[src/rtl/ifu_pkg.sv]
// Shared definitions for the instruction-fetch prefetch unit.
package ifu_pkg;

  // Default program-counter / address width.
  localparam int unsigned XLEN_DEFAULT = 32;

  // Every fetched instruction word is four bytes; PCs advance by this step.
  localparam int unsigned INST_BYTES = 4;

  // Width of one instruction word returned by the memory.
  localparam int unsigned INST_W = 32;

  // Fetch control: RUN when no flushed response is owed, DRAIN otherwise.
  typedef enum logic {
    RUN   = 1'b0,
    DRAIN = 1'b1
  } fetch_state_e;

  // Width of a counter that must hold every value from 0 up to depth.
  function automatic int unsigned cnt_width(input int unsigned depth);
    return $clog2(depth) + 1;
  endfunction

endpackage

[src/rtl/ifu_fifo.sv]
// Synchronous FIFO with single-cycle flush, used as the prefetch queue.
// Head data reads as zero while the queue is empty.
module ifu_fifo
  import ifu_pkg::*;
#(
  parameter int unsigned  WIDTH = 64,
  parameter int unsigned  DEPTH = 4,
  localparam int unsigned AW    = $clog2(DEPTH),
  localparam int unsigned CW    = cnt_width(DEPTH)
) (
  input  logic             clock,
  input  logic             reset,
  input  logic             flush,
  input  logic             push,
  input  logic [WIDTH-1:0] push_data,
  input  logic             pop,
  output logic [WIDTH-1:0] head_data,
  output logic [CW-1:0]    count
);

  logic [WIDTH-1:0] mem [DEPTH];
  logic [AW-1:0]    rd_ptr;
  logic [AW-1:0]    wr_ptr;
  logic             empty;
  logic             full;
  logic             do_push;
  logic             do_pop;

  assign empty   = (count == '0);
  assign full    = (count == CW'(DEPTH));
  // Flush takes priority over both push and pop.
  assign do_pop  = pop && !empty && !flush;
  // A full queue still accepts a push when the head leaves in the same cycle.
  assign do_push = push && !flush && (!full || do_pop);

  assign head_data = empty ? '0 : mem[rd_ptr];

  // Storage array write port.
  // NOTE: the data array is deliberately left without reset; only the pointers
  // and count are reset, and head_data is masked while empty, so stale
  // contents can never reach the outputs.
  always_ff @(posedge clock) begin
    if (do_push) begin
      mem[wr_ptr] <= push_data;
    end
  end

  // Pointer and occupancy bookkeeping; a flush empties the queue in one cycle.
  // NOTE: sequential state uses non-blocking assignments only, so every
  // register samples pre-edge values regardless of statement order.
  always_ff @(posedge clock or posedge reset) begin
    if (reset) begin
      rd_ptr <= '0;
      wr_ptr <= '0;
      count  <= '0;
    end else if (flush) begin
      rd_ptr <= '0;
      wr_ptr <= '0;
      count  <= '0;
    end else begin
      if (do_push) begin
        wr_ptr <= wr_ptr + 1'b1;
      end
      if (do_pop) begin
        rd_ptr <= rd_ptr + 1'b1;
      end
      case ({do_push, do_pop})
        2'b10:   count <= count + 1'b1;
        2'b01:   count <= count - 1'b1;
        default: count <= count;
      endcase
    end
  end

  // Writes into a full queue would lose data; the credit scheme upstream
  // guarantees this never happens.
  assert property (@(posedge clock) disable iff (reset)
                   !(push && !flush && full && !do_pop));

endmodule

[src/rtl/ifu_prefetch.sv]
// Instruction prefetch unit: issues sequential fetch requests under a credit
// limit, queues in-order responses with their PCs, and handles redirects by
// flushing the queue and discarding responses owed to abandoned requests.
module ifu_prefetch
  import ifu_pkg::*;
#(
  parameter int unsigned     XLEN     = XLEN_DEFAULT,
  parameter int unsigned     DEPTH    = 4,
  parameter logic [XLEN-1:0] RESET_PC = '0
) (
  input  logic              clock,
  input  logic              reset,
  input  logic              redirect_valid,
  input  logic [XLEN-1:0]   redirect_pc,
  output logic              mem_req_valid,
  input  logic              mem_req_ready,
  output logic [XLEN-1:0]   mem_req_addr,
  input  logic              mem_rsp_valid,
  input  logic [INST_W-1:0] mem_rsp_data,
  output logic              inst_valid,
  input  logic              inst_ready,
  output logic [INST_W-1:0] inst_code,
  output logic [XLEN-1:0]   inst_pc,
  output logic [XLEN-1:0]   fetch_pc
);

  localparam int unsigned     CW   = cnt_width(DEPTH);
  localparam int unsigned     SW   = CW + 2;
  localparam logic [XLEN-1:0] STEP = XLEN'(INST_BYTES);

  fetch_state_e state;

  logic [XLEN-1:0]        rsp_pc;
  logic [XLEN-1:0]        redirect_target;
  logic [CW-1:0]          q_count;
  logic [CW-1:0]          live_cnt;
  logic [CW-1:0]          drop_cnt;
  logic [CW-1:0]          live_nxt;
  logic [CW-1:0]          drop_nxt;
  logic [SW-1:0]          occupancy;
  logic                   credit_ok;
  logic                   req_fire;
  logic                   rsp_keep;
  logic                   rsp_drain;
  logic                   pop;
  logic [XLEN+INST_W-1:0] head_data;

  // Redirect targets are forced onto an instruction boundary.
  assign redirect_target = {redirect_pc[XLEN-1:2], 2'b00};

  // Queue slots already filled plus every response still in flight, whether it
  // will be kept or discarded, must leave room for one more request.
  assign occupancy = SW'(q_count) + SW'(live_cnt) + SW'(drop_cnt);
  assign credit_ok = (occupancy < SW'(DEPTH));

  // Depends only on state and redirect_valid, never on mem_req_ready.
  assign mem_req_valid = !reset && !redirect_valid && credit_ok;
  assign mem_req_addr  = fetch_pc;
  assign req_fire      = mem_req_valid && mem_req_ready;

  // A response is kept only when nothing is owed to a flushed request and no
  // redirect flushes it in the same cycle.
  assign rsp_keep  = mem_rsp_valid && !redirect_valid && (drop_cnt == '0);
  assign rsp_drain = mem_rsp_valid && !redirect_valid && (drop_cnt != '0);

  // A redirect in the same cycle as a consume wins: the head is flushed, not popped.
  assign pop        = inst_valid && inst_ready && !redirect_valid;
  assign inst_valid = (q_count != '0);

  ifu_fifo #(
    .WIDTH (XLEN + INST_W),
    .DEPTH (DEPTH)
  ) u_queue (
    .clock     (clock),
    .reset     (reset),
    .flush     (redirect_valid),
    .push      (rsp_keep),
    .push_data ({rsp_pc, mem_rsp_data}),
    .pop       (pop),
    .head_data (head_data),
    .count     (q_count)
  );

  assign {inst_pc, inst_code} = head_data;

  // Next values of the live and owed-response counters.
  // NOTE: every signal assigned here gets its default first, so no path can
  // leave it unassigned and infer a latch.
  always_comb begin
    live_nxt = live_cnt;
    drop_nxt = drop_cnt;
    if (redirect_valid) begin
      // Every live request becomes owed; a response arriving now settles one of them.
      live_nxt = '0;
      drop_nxt = drop_cnt + live_cnt;
      if (mem_rsp_valid && (drop_nxt != '0)) begin
        drop_nxt = drop_nxt - 1'b1;
      end
    end else begin
      if (req_fire) begin
        live_nxt = live_nxt + 1'b1;
      end
      if (rsp_keep) begin
        live_nxt = live_nxt - 1'b1;
      end
      if (rsp_drain) begin
        drop_nxt = drop_cnt - 1'b1;
      end
    end
  end

  // Request-side address: advances per accepted request, reloads on redirect.
  always_ff @(posedge clock or posedge reset) begin
    if (reset) begin
      fetch_pc <= RESET_PC;
    end else if (redirect_valid) begin
      fetch_pc <= redirect_target;
    end else if (req_fire) begin
      fetch_pc <= fetch_pc + STEP;
    end
  end

  // Response-side PC tag: follows the request stream one kept response at a time.
  always_ff @(posedge clock or posedge reset) begin
    if (reset) begin
      rsp_pc <= RESET_PC;
    end else if (redirect_valid) begin
      rsp_pc <= redirect_target;
    end else if (rsp_keep) begin
      rsp_pc <= rsp_pc + STEP;
    end
  end

  // Fetch FSM with its counters: DRAIN while flushed responses are still owed.
  always_ff @(posedge clock or posedge reset) begin
    if (reset) begin
      state    <= RUN;
      live_cnt <= '0;
      drop_cnt <= '0;
    end else begin
      live_cnt <= live_nxt;
      drop_cnt <= drop_nxt;
      case (state)
        RUN: begin
          if (redirect_valid && (drop_nxt != '0)) begin
            state <= DRAIN;
          end
        end
        DRAIN: begin
          if (drop_nxt == '0) begin
            state <= RUN;
          end
        end
        default: state <= RUN;
      endcase
    end
  end

  // The state flag and the owed-response counter always agree.
  assert property (@(posedge clock) disable iff (reset)
                   (state == DRAIN) == (drop_cnt != '0));

endmodule

[config.mk]
export PLATFORM = ihp-sg13g2
export DESIGN_NAME = ifu_prefetch
export DESIGN_NICKNAME = d
export VERILOG_FILES = /design/src/rtl/ifu_pkg.sv /design/src/rtl/ifu_fifo.sv /design/src/rtl/ifu_prefetch.sv
export SDC_FILE = /design/constraint.sdc
export NUM_CORES = 1
export LEC_CHECK = 0
export BUFFER_PORTS_ARGS = -buffer_cell sg13g2_buf_2
export CAP_MARGIN = 25
export CELL_PAD_IN_SITES_DETAIL_PLACEMENT = 1
export CELL_PAD_IN_SITES_GLOBAL_PLACEMENT = 2
export CORE_ASPECT_RATIO = 1.2
export CORE_UTILIZATION = 46
export DETAILED_ROUTE_END_ITERATION = 10
export PLACE_DENSITY = 0.9
export SKIP_CTS_REPAIR_TIMING = 1
export SLEW_MARGIN = 15
export SYNTH_ARGS = -nofsm -noshare
export SYNTH_HDL_FRONTEND = slang
export SYNTH_SLANG_ARGS = --single-unit
export TNS_END_PERCENT = 1
[constraint.sdc]
create_clock -name clock -period 3.6 [get_ports clock]
set_input_delay 0.36 -clock clock [delete_from_list [all_inputs] [get_ports clock]]
set_output_delay 0.36 -clock clock [all_outputs]
set_load 0.02 [all_outputs]
==> results of run 1 <==
[report_power, final]
group / internal, W / switching [W]
registers: 0.00603 / 0.000384
clock network: 0.00215 / 0.00109
logic: 0.00115 / 0.000773
total: 0.00933 / 0.00225
[worst max-delay path: stages (launching register included)]
cell      delay [ps]
dfrbpq_1         380
buf_2            250
buf_2            220
buf_1            350
mux4_1           340
nor2b_1           90
buf_2            100
[state kept, by name (all words and copies together), names as in the netlist]
signal          count
u_queue.mem       248
fetch_pc           30
rsp_pc             30
drop_cnt            3
live_cnt            3
u_queue.count       3
u_queue.rd_ptr      2
u_queue.wr_ptr      2
[through the flow]
step / area [µm²] / cells
finish: 35200 / 1835
detailed placement: 32800 / 1776
global placement: 32800 / 1776
global route: 35200 / 1835
CTS: 35200 / 1835
floorplan: 31900 / 1614
[cells by family (layout without fill, tap and decap cells)]
logic type	after synthesis	after routing
other	2	254
buffers and inverters	199	420
muxes	326	326
xor gates and xnor gates	33	33
DFF	321	321
and+or+nand+nor	383	383
AOI/OAI and AO/OA	98	98
[cell type report]
type | count | area, µm² | share of cell area [%]
clock buffers | 58 | 2430 | 6.92
tie cells | 254 | 1840 | 5.24
clock inverters | 1 | 5.44 | 0.0155
inverters | 26 | 143 | 0.407
repair buffers | 335 | 2800 | 7.96
multi-input cells | 840 | 12300 | 34.8
flip-flops and latches | 321 | 15700 | 44.7
[worst paths after layout]
| kind | start | to | depth (start not counted) | slack (ps) |
|---|---|---|---|---|
| setup / recovery | u_queue.rd_ptr[0] | inst_code[11] | 6 | 1170 |
| hold / removal | redirect_pc[26] | rsp_pc[26] | 3 | 220 |
| setup reg to reg | live_cnt[1] | fetch_pc[22] | 9 | 1570 |
| hold reg to reg | u_queue.mem[2][63] | u_queue.mem[2][63] | 1 | 320 |
| max in group asynchronous | reset | fetch_pc[28] | 5 | 2470 |
| min in group asynchronous | reset | fetch_pc[4] | 2 | 400 |
[cells in the mapped netlist (3+ instances only)]
| cell type | count | share of area [%] |
|---|---|---|
| nor2_2 | 3 | 0.11 |
| a221oi_1 | 5 | 0.24 |
| buf_2 | 25 | 0.75 |
| a21oi_1 | 19 | 0.57 |
| nor3_1 | 31 | 0.93 |
| nor4_1 | 10 | 0.36 |
| and4_1 | 11 | 0.53 |
| nand2b_1 | 7 | 0.21 |
| xor2_1 | 11 | 0.53 |
| mux2_1 | 264 | 16 |
| dfrbpq_1 | 321 | 52 |
| inv_1 | 25 | 0.45 |
| buf_1 | 95 | 2.3 |
| nand2_1 | 56 | 1.4 |
| or4_1 | 7 | 0.34 |
| nor2b_1 | 77 | 2.3 |
| or2_1 | 8 | 0.24 |
| buf_4 | 26 | 1.3 |
| nand4_1 | 45 | 1.6 |
| or3_1 | 8 | 0.34 |
| mux4_1 | 62 | 7.9 |
| buf_8 | 26 | 2.0 |
| nand3_1 | 58 | 1.7 |
| nand3b_1 | 4 | 0.17 |
| and3_1 | 6 | 0.25 |
| o21ai_1 | 49 | 1.5 |
| a22oi_1 | 12 | 0.43 |
| nor2_1 | 32 | 0.77 |
| and2_1 | 13 | 0.39 |
| xnor2_1 | 22 | 1.1 |
| a21o_1 | 13 | 0.55 |
[metal layers]
metal   vias to the layer above  part of all wire [%]  track usage (%)
Metal1                     5845                     -                -
Metal5                        -                     0                0
Metal2                     5242                    55             23.0
Metal4                        0                   1.6            0.184
Metal3                      116                    44             14.0
==> impl_metrics.csv, run 1 <==
group,metric,value,unit
outcome,status,"finished clean",
power,power.density,329,mW/mm²
yosys,netlist_area,0.0301,mm²
sta,relSlewSlack,68.4,%
sta,final_hold_viol_count,0,
clocking,cts_sinks,321,
critical_path,crit_type,"reg2out",
sta,fanout_violations,0,
power,p_total,0.0116,W
detailed_routing,drcViolationCount,0,
sta,setup_viol,0,
sta,min_period,2430,ps
power,peakVddDrop,3.50,mV
yosys,netlist_instances,1362,
yosys,synth-seq-area-share,52.3,%
critical_path,cp.required,3240,ps
floorplan,start_util,46.8,%
sta,fin_crit_sh,67.4,%
sta,fmax,0.412,GHz
final_layout,layout_common_cells,"321 x dfrbpq_1, 264 x mux2_1, 248 x tiehi",
final_layout,utilization,54.8,%
sta,rsz0062_at_grt,"no",
yosys,ys_warn_count,1,
detailed_routing,via_per_inst,6.11,
clocking,cts_inserted_buffers,50,
final_layout,num-nets-final,1898,
global_routing,grt_pass1_wl,90400,µm
floorplan,fp.dieW,268,µm
sta,fin_skew,14.3,ps
critical_path,start_kind,"flip-flop",
detailed_routing,num_vias,11203,
floorplan,ios,200,
clocking,clk_path_buf_depth,3,
sta,report.final.slew_viol_count,0,
clocking,cts_tree,"done",
global_routing,grt_max_degree,9,
clocking,clk_pin_slew_worst_paths,30,ps
detailed_routing,dr.pass1.iters,4,
clocking,cts-root-buf,"buf_8",
placement,placement.io_buffers,191,
detailed_routing,ant_nets,0,
final_layout,layout_commonest_cell,"dfrbpq_1",
detailed_routing,wl_metal3,25700,µm
yosys,synth_comb_area_leader,"multiplexers",
detailed_routing,wirelength,58800,µm
sta,fin_ws,1170,ps
final_layout,area_growth,17.0,%
detailed_routing,metal4WireLength,916,µm
floorplan,dieHeight,315,µm
flow_run,drv_cap,0,
yosys,avgSynthCellArea,22.1,µm²
global_routing,antenna_found_initial,0,
floorplan,rows,73,
floorplan,coreArea,0.0642,mm²
detailed_routing,wire_per_inst,32.0,µm
yosys,ys_ff_latch,321,
global_routing,grt_overflow,0,
critical_path,path_max_fanout,8,
final_layout,fillers,3912,
final_layout,drive_gt1_share,14.8,%
placement,routabilityCongestion,0.562,
critical_path,critPathArrivalTime,2070,ps
yosys,synthMuxAreaShare,23.8,%
detailed_routing,drtIter0Drc,454,
clocking,clk_latency,330,ps
sta,worst_slew_pin_slew,792,ps
yosys,synth_xor_area_share,1.59,%
placement,preCtsSetupSlack,1340,ps
clocking,cts.htree.levels,3,
yosys,synthSimpleGateAreaFrac,12.1,%
power,p_leak,1880,nW
placement,dp_hpwl,45300,µm
yosys,synth_compound_area_share,3.27,%
sta,tns,0,ps
global_routing,gr-usage-all-layers,9.04,%
final_layout,insertedDiodeCount,0,
global_routing,first_global_vias,12483,
yosys,synth.distinct_cells,40,
hold_path,hold_class,"in2reg",
critical_path,crit_path_end_kind,"output port",
yosys,synth_flop_cell,"dfrbpq_1",
floorplan,tap_cells,0,
floorplan,fp.dieArea,0.0846,mm²
sta,hold_slack,224,ps
detailed_routing,wl_metal2,32100,µm
Power figures use the tool's default switching activity.
==> run 2: changes to the inputs <==
--- a/config.mk
+++ b/config.mk
@@ -10,9 +10,9 @@
 export CELL_PAD_IN_SITES_DETAIL_PLACEMENT = 1
 export CELL_PAD_IN_SITES_GLOBAL_PLACEMENT = 2
 export CORE_ASPECT_RATIO = 1.2
-export CORE_UTILIZATION = 46
+export CORE_UTILIZATION = 43
 export DETAILED_ROUTE_END_ITERATION = 10
-export PLACE_DENSITY = 0.9
+export PLACE_DENSITY = 0.85
 export SKIP_CTS_REPAIR_TIMING = 1
 export SLEW_MARGIN = 15
 export SYNTH_ARGS = -nofsm -noshare
==> constraint.sdc (replaced) <==
create_clock -name clock -period 2.5 [get_ports clock]
set_input_delay 0.25 -clock clock [delete_from_list [all_inputs] [get_ports clock]]
set_output_delay 0.25 -clock clock [all_outputs]
set_load 0.02 [all_outputs]
==> impl_metrics.csv, run 2 (synthesis results as in run 1) <==
group,metric,value,unit
floorplan,ios,200,
sta,fin_crit_sh,88.1,%
sta,min_period,2200,ps
final_layout,layout_common_cells,"321 x dfrbpq_1, 264 x mux2_1, 248 x tiehi",
sta,worst_slew_pin_slew,920,ps
sta,fin_ws,298,ps
power,power.density,478,mW/mm²
detailed_routing,wl_metal3,26100,µm
global_routing,grt_pass1_wl,91900,µm
critical_path,critPathArrivalTime,1950,ps
global_routing,antenna_found_initial,0,
detailed_routing,dr.pass1.iters,4,
sta,tns,0,ps
detailed_routing,highest_layer,"Metal4",
power,seqPwrFrac,54.3,%
floorplan,start_util,43.5,%
sta,final_hold_viol_count,0,
final_layout,num-nets-final,1908,
critical_path,start_kind,"flip-flop",
critical_path,r2r-end,"u_queue.rd_ptr[1]",
placement,preCtsSetupSlack,427,ps
power,peakVddDrop,8.71,mV
detailed_routing,via_per_inst,5.99,
floorplan,rows,76,
clocking,clk_latency,270,ps
critical_path,crit_path_end_kind,"output port",
placement,placement.io_buffers,191,
flow_run,drv_cap,0,
floorplan,fp.dieArea,0.0898,mm²
floorplan,dieHeight,325,µm
critical_path,cp-endpoint,"inst_pc[22]",
final_layout,largest_reg_flops,248,
critical_path,worst_path_most_repeated_cell,"buf_1",
critical_path,r2r_cells,7,
detailed_routing,ant_nets,0,
final_layout,layout_commonest_cell,"dfrbpq_1",
critical_path,reg2reg_from,"u_queue.count[0]",
critical_path,slowest_delay,740,ps
final_layout,top_register,"u_queue.mem",
detailed_routing,wire_per_inst,32.2,µm
sta,fin_skew,6.80,ps
floorplan,fp.dieW,276,µm
final_layout,area_growth,18.1,%
critical_path,cp.required,2250,ps
detailed_routing,wl_metal2,32900,µm
critical_path,cp_slowest_cell,"nor3_1",
global_routing,gr-usage-all-layers,8.62,%
clocking,cts.htree.levels,3,
clocking,clk_pin_slew_worst_paths,30,ps
global_routing,first_global_vias,12519,
sta,report.final.slew_viol_count,0,
critical_path,r2r_slack,630,ps
critical_path,cp_cell_sequence,"buf_1 -> nor3_1 -> buf_8 -> buf_1 -> nor2b_1 -> buf_2",
hold_path,min_from,"redirect_pc[3]",
critical_path,crit_type,"reg2out",
power,swShare,19.2,%
sta,setup_viol,0,
detailed_routing,metal4WireLength,304,µm
power,combPwrFrac,16.4,%
floorplan,coreArea,0.0692,mm²
sta,fanout_violations,0,
sta,relSlewSlack,63.3,%
clocking,cts_inserted_buffers,50,
outcome,status,"finished clean",
power,pwr-share-clk,29.2,%
detailed_routing,wirelength,59400,µm
critical_path,path_max_fanout,8,
final_layout,drive_gt1_share,15.3,%
critical_path,startpoint,"u_queue.count[0]",
final_layout,fillers,4251,
final_layout,multi_input_area,0.0123,mm²
final_layout,regArea,0.0157,mm²
sta,hold_slack,181,ps
clocking,cts_tree,"done",
clocking,cts-root-buf,"buf_16",
clocking,cts_sinks,321,
final_layout,stdcell_count,1845,
power,p_leak,2180,nW
final_layout,insertedDiodeCount,0,
detailed_routing,drcViolationCount,0,
hold_path,hold_class,"in2reg",
detailed_routing,num_vias,11060,
clocking,clk_path_buf_depth,3,
final_layout,utilization,51.3,%
power,switchingPower,0.00327,W
power,power.internal,0.0137,W
placement,dp_hpwl,46000,µm
detailed_routing,drtIter0Drc,446,
placement,dp.cells,1786,
floorplan,tap_cells,0,
sta,rsz0062_at_grt,"no",
global_routing,grt_max_degree,9,
placement,routabilityCongestion,0.548,
final_layout,top_regs,"u_queue.mem x248, fetch_pc x30, rsp_pc x30",
sta,fmax,0.454,GHz
global_routing,grt_overflow,0,
[run 2: worst min-delay path by stage]
stage,to,slack [ps],cells past startpoint
global route,u_queue.mem[0][18],140,2
finish,rsp_pc[3],180,3
detailed placement,u_queue.mem[0][63],310,1
global placement,u_queue.mem[2][24],310,1
floorplan,u_queue.mem[0][0],300,1
CTS,u_queue.mem[3][23],140,2
[run 2: critical path, delay by kind of cell (launching register included)]
kind	cells	cell delay [ps]
buffers and inverters	4	680
DFF	1	190
and+or+nand+nor	2	810
[run 2: cell type report]
cell class / instances / area share (%)
clock inverter: 1 / 0.0153
clock buffer: 58 / 7.40
inverter: 26 / 0.403
multi-input combinational: 840 / 34.5
timing repair buffer: 345 / 8.25
sequential: 321 / 44.3
tie: 254 / 5.19
[run 2: power groups by stage]
stage                     sequential, W  clock, W  combinational [W]
after global placement          0.00924         0            0.00272
after detailed placement        0.00930         0            0.00279
after floorplan                 0.00907         0            0.00236
final                           0.00923   0.00497            0.00279
after CTS                       0.00925   0.00502            0.00282
after global routing            0.00935   0.00522            0.00304
[run 2: layer usage]
layer,track usage (%),vias to the layer above
Metal1,-,5870
Metal2,21.5,5138
Metal3,13.7,52
Metal4,0,0
Metal5,0,-
[run 2: metrics by stage]
stage / instance area, µm² / total power, W
final: 35500 / 0.0170
after global routing: 35500 / 0.0176
after CTS: 35500 / 0.0171
after detailed placement: 32900 / 0.0121
after global placement: 32900 / 0.0120
after floorplan: 31900 / 0.0114
==> run 3: changes to the inputs <==
--- a/config.mk
+++ b/config.mk
@@ -5,14 +5,15 @@
 export SDC_FILE = /design/constraint.sdc
 export NUM_CORES = 1
 export LEC_CHECK = 0
+export ABC_AREA = 1
 export BUFFER_PORTS_ARGS = -buffer_cell sg13g2_buf_2
 export CAP_MARGIN = 25
 export CELL_PAD_IN_SITES_DETAIL_PLACEMENT = 1
 export CELL_PAD_IN_SITES_GLOBAL_PLACEMENT = 2
 export CORE_ASPECT_RATIO = 1.2
-export CORE_UTILIZATION = 43
+export CORE_UTILIZATION = 32
 export DETAILED_ROUTE_END_ITERATION = 10
-export PLACE_DENSITY = 0.85
+export PLACE_DENSITY = 0.72
 export SKIP_CTS_REPAIR_TIMING = 1
 export SLEW_MARGIN = 15
 export SYNTH_ARGS = -nofsm -noshare
==> impl_metrics.csv, run 3 <==
group,metric,value,unit
critical_path,cp.required,2660,ps
power,power.density,487,mW/mm²
detailed_routing,num_vias,13754,
sta,fin_skew,6.42,ps
clocking,clk_pin_slew_worst_paths,30,ps
sta,rsz0062_at_grt,"yes",
detailed_routing,drcViolationCount,0,
yosys,ys_ff_latch,321,
hold_path,min_from,"redirect_pc[9]",
clocking,cts_tree,"done",
floorplan,fp.dieArea,0.113,mm²
critical_path,r2r_cells,16,
sta,fin_ws,19.9,ps
critical_path,start_kind,"flip-flop",
global_routing,antenna_found_initial,0,
yosys,avgSynthCellArea,15.2,µm²
yosys,synth-seq-area-share,54.5,%
floorplan,coreArea,0.0889,mm²
sta,fmax,0.403,GHz
detailed_routing,wire_per_inst,25.8,µm
yosys,netlist_instances,1904,
floorplan,start_util,32.4,%
flow_run,drv_cap,0,
global_routing,grt_overflow,0,
sta,report.final.slew_viol_count,0,
final_layout,layout_common_cells,"367 x o21ai_1, 330 x nand2_1, 319 x dfrbpq_1",
yosys,synth_flop_cell,"dfrbpq_1",
final_layout,stdcell_count,2497,
critical_path,path_max_fanout,4,
critical_path,cp_cell_sequence,"nand2_2 -> nor3_2 -> nand4_1 -> nor3_2 -> nand4_1 -> nor3_2 -> nand4_1 -> nor3_2 -> nand3_1 -> nor3_2 -> nand3_1 -> nor3_2 -> nand2_2 -> nand2_2 -> nand3_1 -> nand2_1",
detailed_routing,metal4WireLength,214,µm
global_routing,first_global_vias,15002,
critical_path,slowest_delay,200,ps
global_routing,grt_max_degree,9,
critical_path,worst_path_most_repeated_cell,"nor3_2",
floorplan,ios,200,
sta,hold_slack,163,ps
final_layout,drive_gt1_share,12.1,%
critical_path,cp_top_family,"simple AND/OR/NAND/NOR gates",
hold_path,hold_class,"in2reg",
floorplan,fp.dieW,309,µm
final_layout,num-nets-final,2560,
critical_path,r2r-end,"rsp_pc[31]",
sta,tns,0,ps
yosys,synthTopCellsByCount,"367 x o21ai_1, 333 x nand2_1, 321 x dfrbpq_1",
hold_path,min_path_cells,3,
final_layout,top_regs,"u_queue.mem x248, fetch_pc x30, rsp_pc x30",
critical_path,crit_type,"reg2reg",
yosys,yosys-top-cells-area,"dfrbpq_1 54%, o21ai_1 12%, nand2_1 8.4%",
placement,dp_hpwl,49500,µm
yosys,ys_warn_count,1,
sta,final_hold_viol_count,0,
critical_path,cp_slowest_cell,"dfrbpq_2",
critical_path,reg2reg_from,"rsp_pc[3]",
critical_path,crit_cells,16,
detailed_routing,via_per_inst,5.51,
sta,relSlewSlack,86.0,%
sta,fin_crit_sh,99.2,%
yosys,netlist.area_leader.share,54.5,%
final_layout,multi_input_area,0.0110,mm²
floorplan,tap_cells,0,
final_layout,regArea,0.0157,mm²
final_layout,fillers,6403,
clocking,clk_latency,290,ps
sta,setup_viol,0,
critical_path,crit_path_end_kind,"flip-flop",
detailed_routing,ant_nets,0,
critical_path,critPathArrivalTime,2640,ps
detailed_routing,wirelength,64300,µm
clocking,cts.htree.levels,3,
placement,placement.io_buffers,191,
clocking,clk_path_buf_depth,3,
detailed_routing,dr.pass1.iters,4,
yosys,synth_most_common_cell,"o21ai_1",
detailed_routing,wl_metal2,34300,µm
yosys,yosysTopAreaCell,"dfrbpq_1",
placement,routabilityCongestion,0.528,
final_layout,insertedDiodeCount,0,
yosys,netlist_area,0.0289,mm²
final_layout,layout_commonest_cell,"o21ai_1",
critical_path,r2r_slack,20,ps
hold_path,hold_end,"rsp_pc[9]",
detailed_routing,wl_metal3,29800,µm
clocking,cts-root-buf,"buf_16",
sta,min_period,2480,ps
placement,preCtsSetupSlack,5.77,ps
global_routing,grt_pass1_wl,99700,µm
critical_path,cp_num_buf_inv,0,
detailed_routing,drtIter0Drc,436,
yosys,synth.distinct_cells,27,
final_layout,area_growth,24.2,%
placement,dp.cells,2419,
clocking,cts_inserted_buffers,50,
final_layout,largest_reg_flops,248,
power,peakVddDrop,17.0,mV
sta,worst_slew_pin_slew,351,ps
global_routing,gr-usage-all-layers,7.39,%
sta,fanout_violations,0,
floorplan,dieHeight,364,µm
final_layout,top_register,"u_queue.mem",
floorplan,rows,86,
power,p_leak,3270,nW
clocking,cts_sinks,321,
outcome,status,"finished clean",
run 3: changes by cell type in the layout (fill, tap and decap cells not counted), moves of 76 or more:
cell and delta:
a21oi_1 +139, nand2_1 +274, buf_1 +95, mux2_1 -264, o21ai_1 +318, inv_1 +155
nor2b_1 -76, nand2b_1 +126
run 3: where the power goes:
part	internal [W]	switching, W
clock	0.00337	0.00166
combinational	0.00135	0.00221
sequential	0.00843	0.000417
total	0.0132	0.00429
run 3: how the worst max path moves through the flow:
stage                 from            to  slack, ps
6_report         rsp_pc[3]    rsp_pc[31]         20
5_1_grt          rsp_pc[3]    rsp_pc[31]       -210
4_1_cts          rsp_pc[3]    rsp_pc[31]        -30
3_5_place_dp     rsp_pc[3]    rsp_pc[31]          6
3_3_place_gp   fetch_pc[4]  fetch_pc[31]         60
2_1_floorplan  fetch_pc[2]  fetch_pc[31]        200
run 3: area by class of cell:
class                           count  share of cell area, %
Sequential cell                   321                   43.9
Clock buffer                       58                   7.34
Timing Repair Buffer              443                   10.2
Clock inverter                      1                 0.0152
Inverter                          183                   2.82
Multi-Input combinational cell   1237                   30.6
Tie cell                          254                   5.14
run 3: per-layer routing:
metal | vias up | global-route usage [%] | share of wire [%]
Metal1 | 7454 | - | -
Metal2 | 6249 | 17.3 | 53
Metal3 | 51 | 12.6 | 46
Metal4 | 0 | 0 | 0.33
Metal5 | - | 0 | 0
run 3: cells by family after synthesis:
logic type                synth area share, %
AOI/OAI and AO/OA                        18.0
DFF                                      54.5
other                                  0.0503
buffers and inverters                    7.59
and+or+nand+nor                          18.4
xor gates and xnor gates                 1.41
run 3: stage by stage:
stage	util (%)	instance area (µm²)	total power [W]
final	40.3	35800	0.0174
after global routing	40.3	35800	0.0183
after CTS	40.1	35600	0.0176
after detailed placement	37.1	33000	0.0125
after global placement	37.1	33000	0.0124
after floorplan	-	30700	0.0111
run 3: worst register-to-register path: cells and delay by family, from the launching register on:
| family | cells | stage delay, ps |
|---|---|---|
| DFF | 1 | 200 |
| and+or+nand+nor | 16 | 2170 |
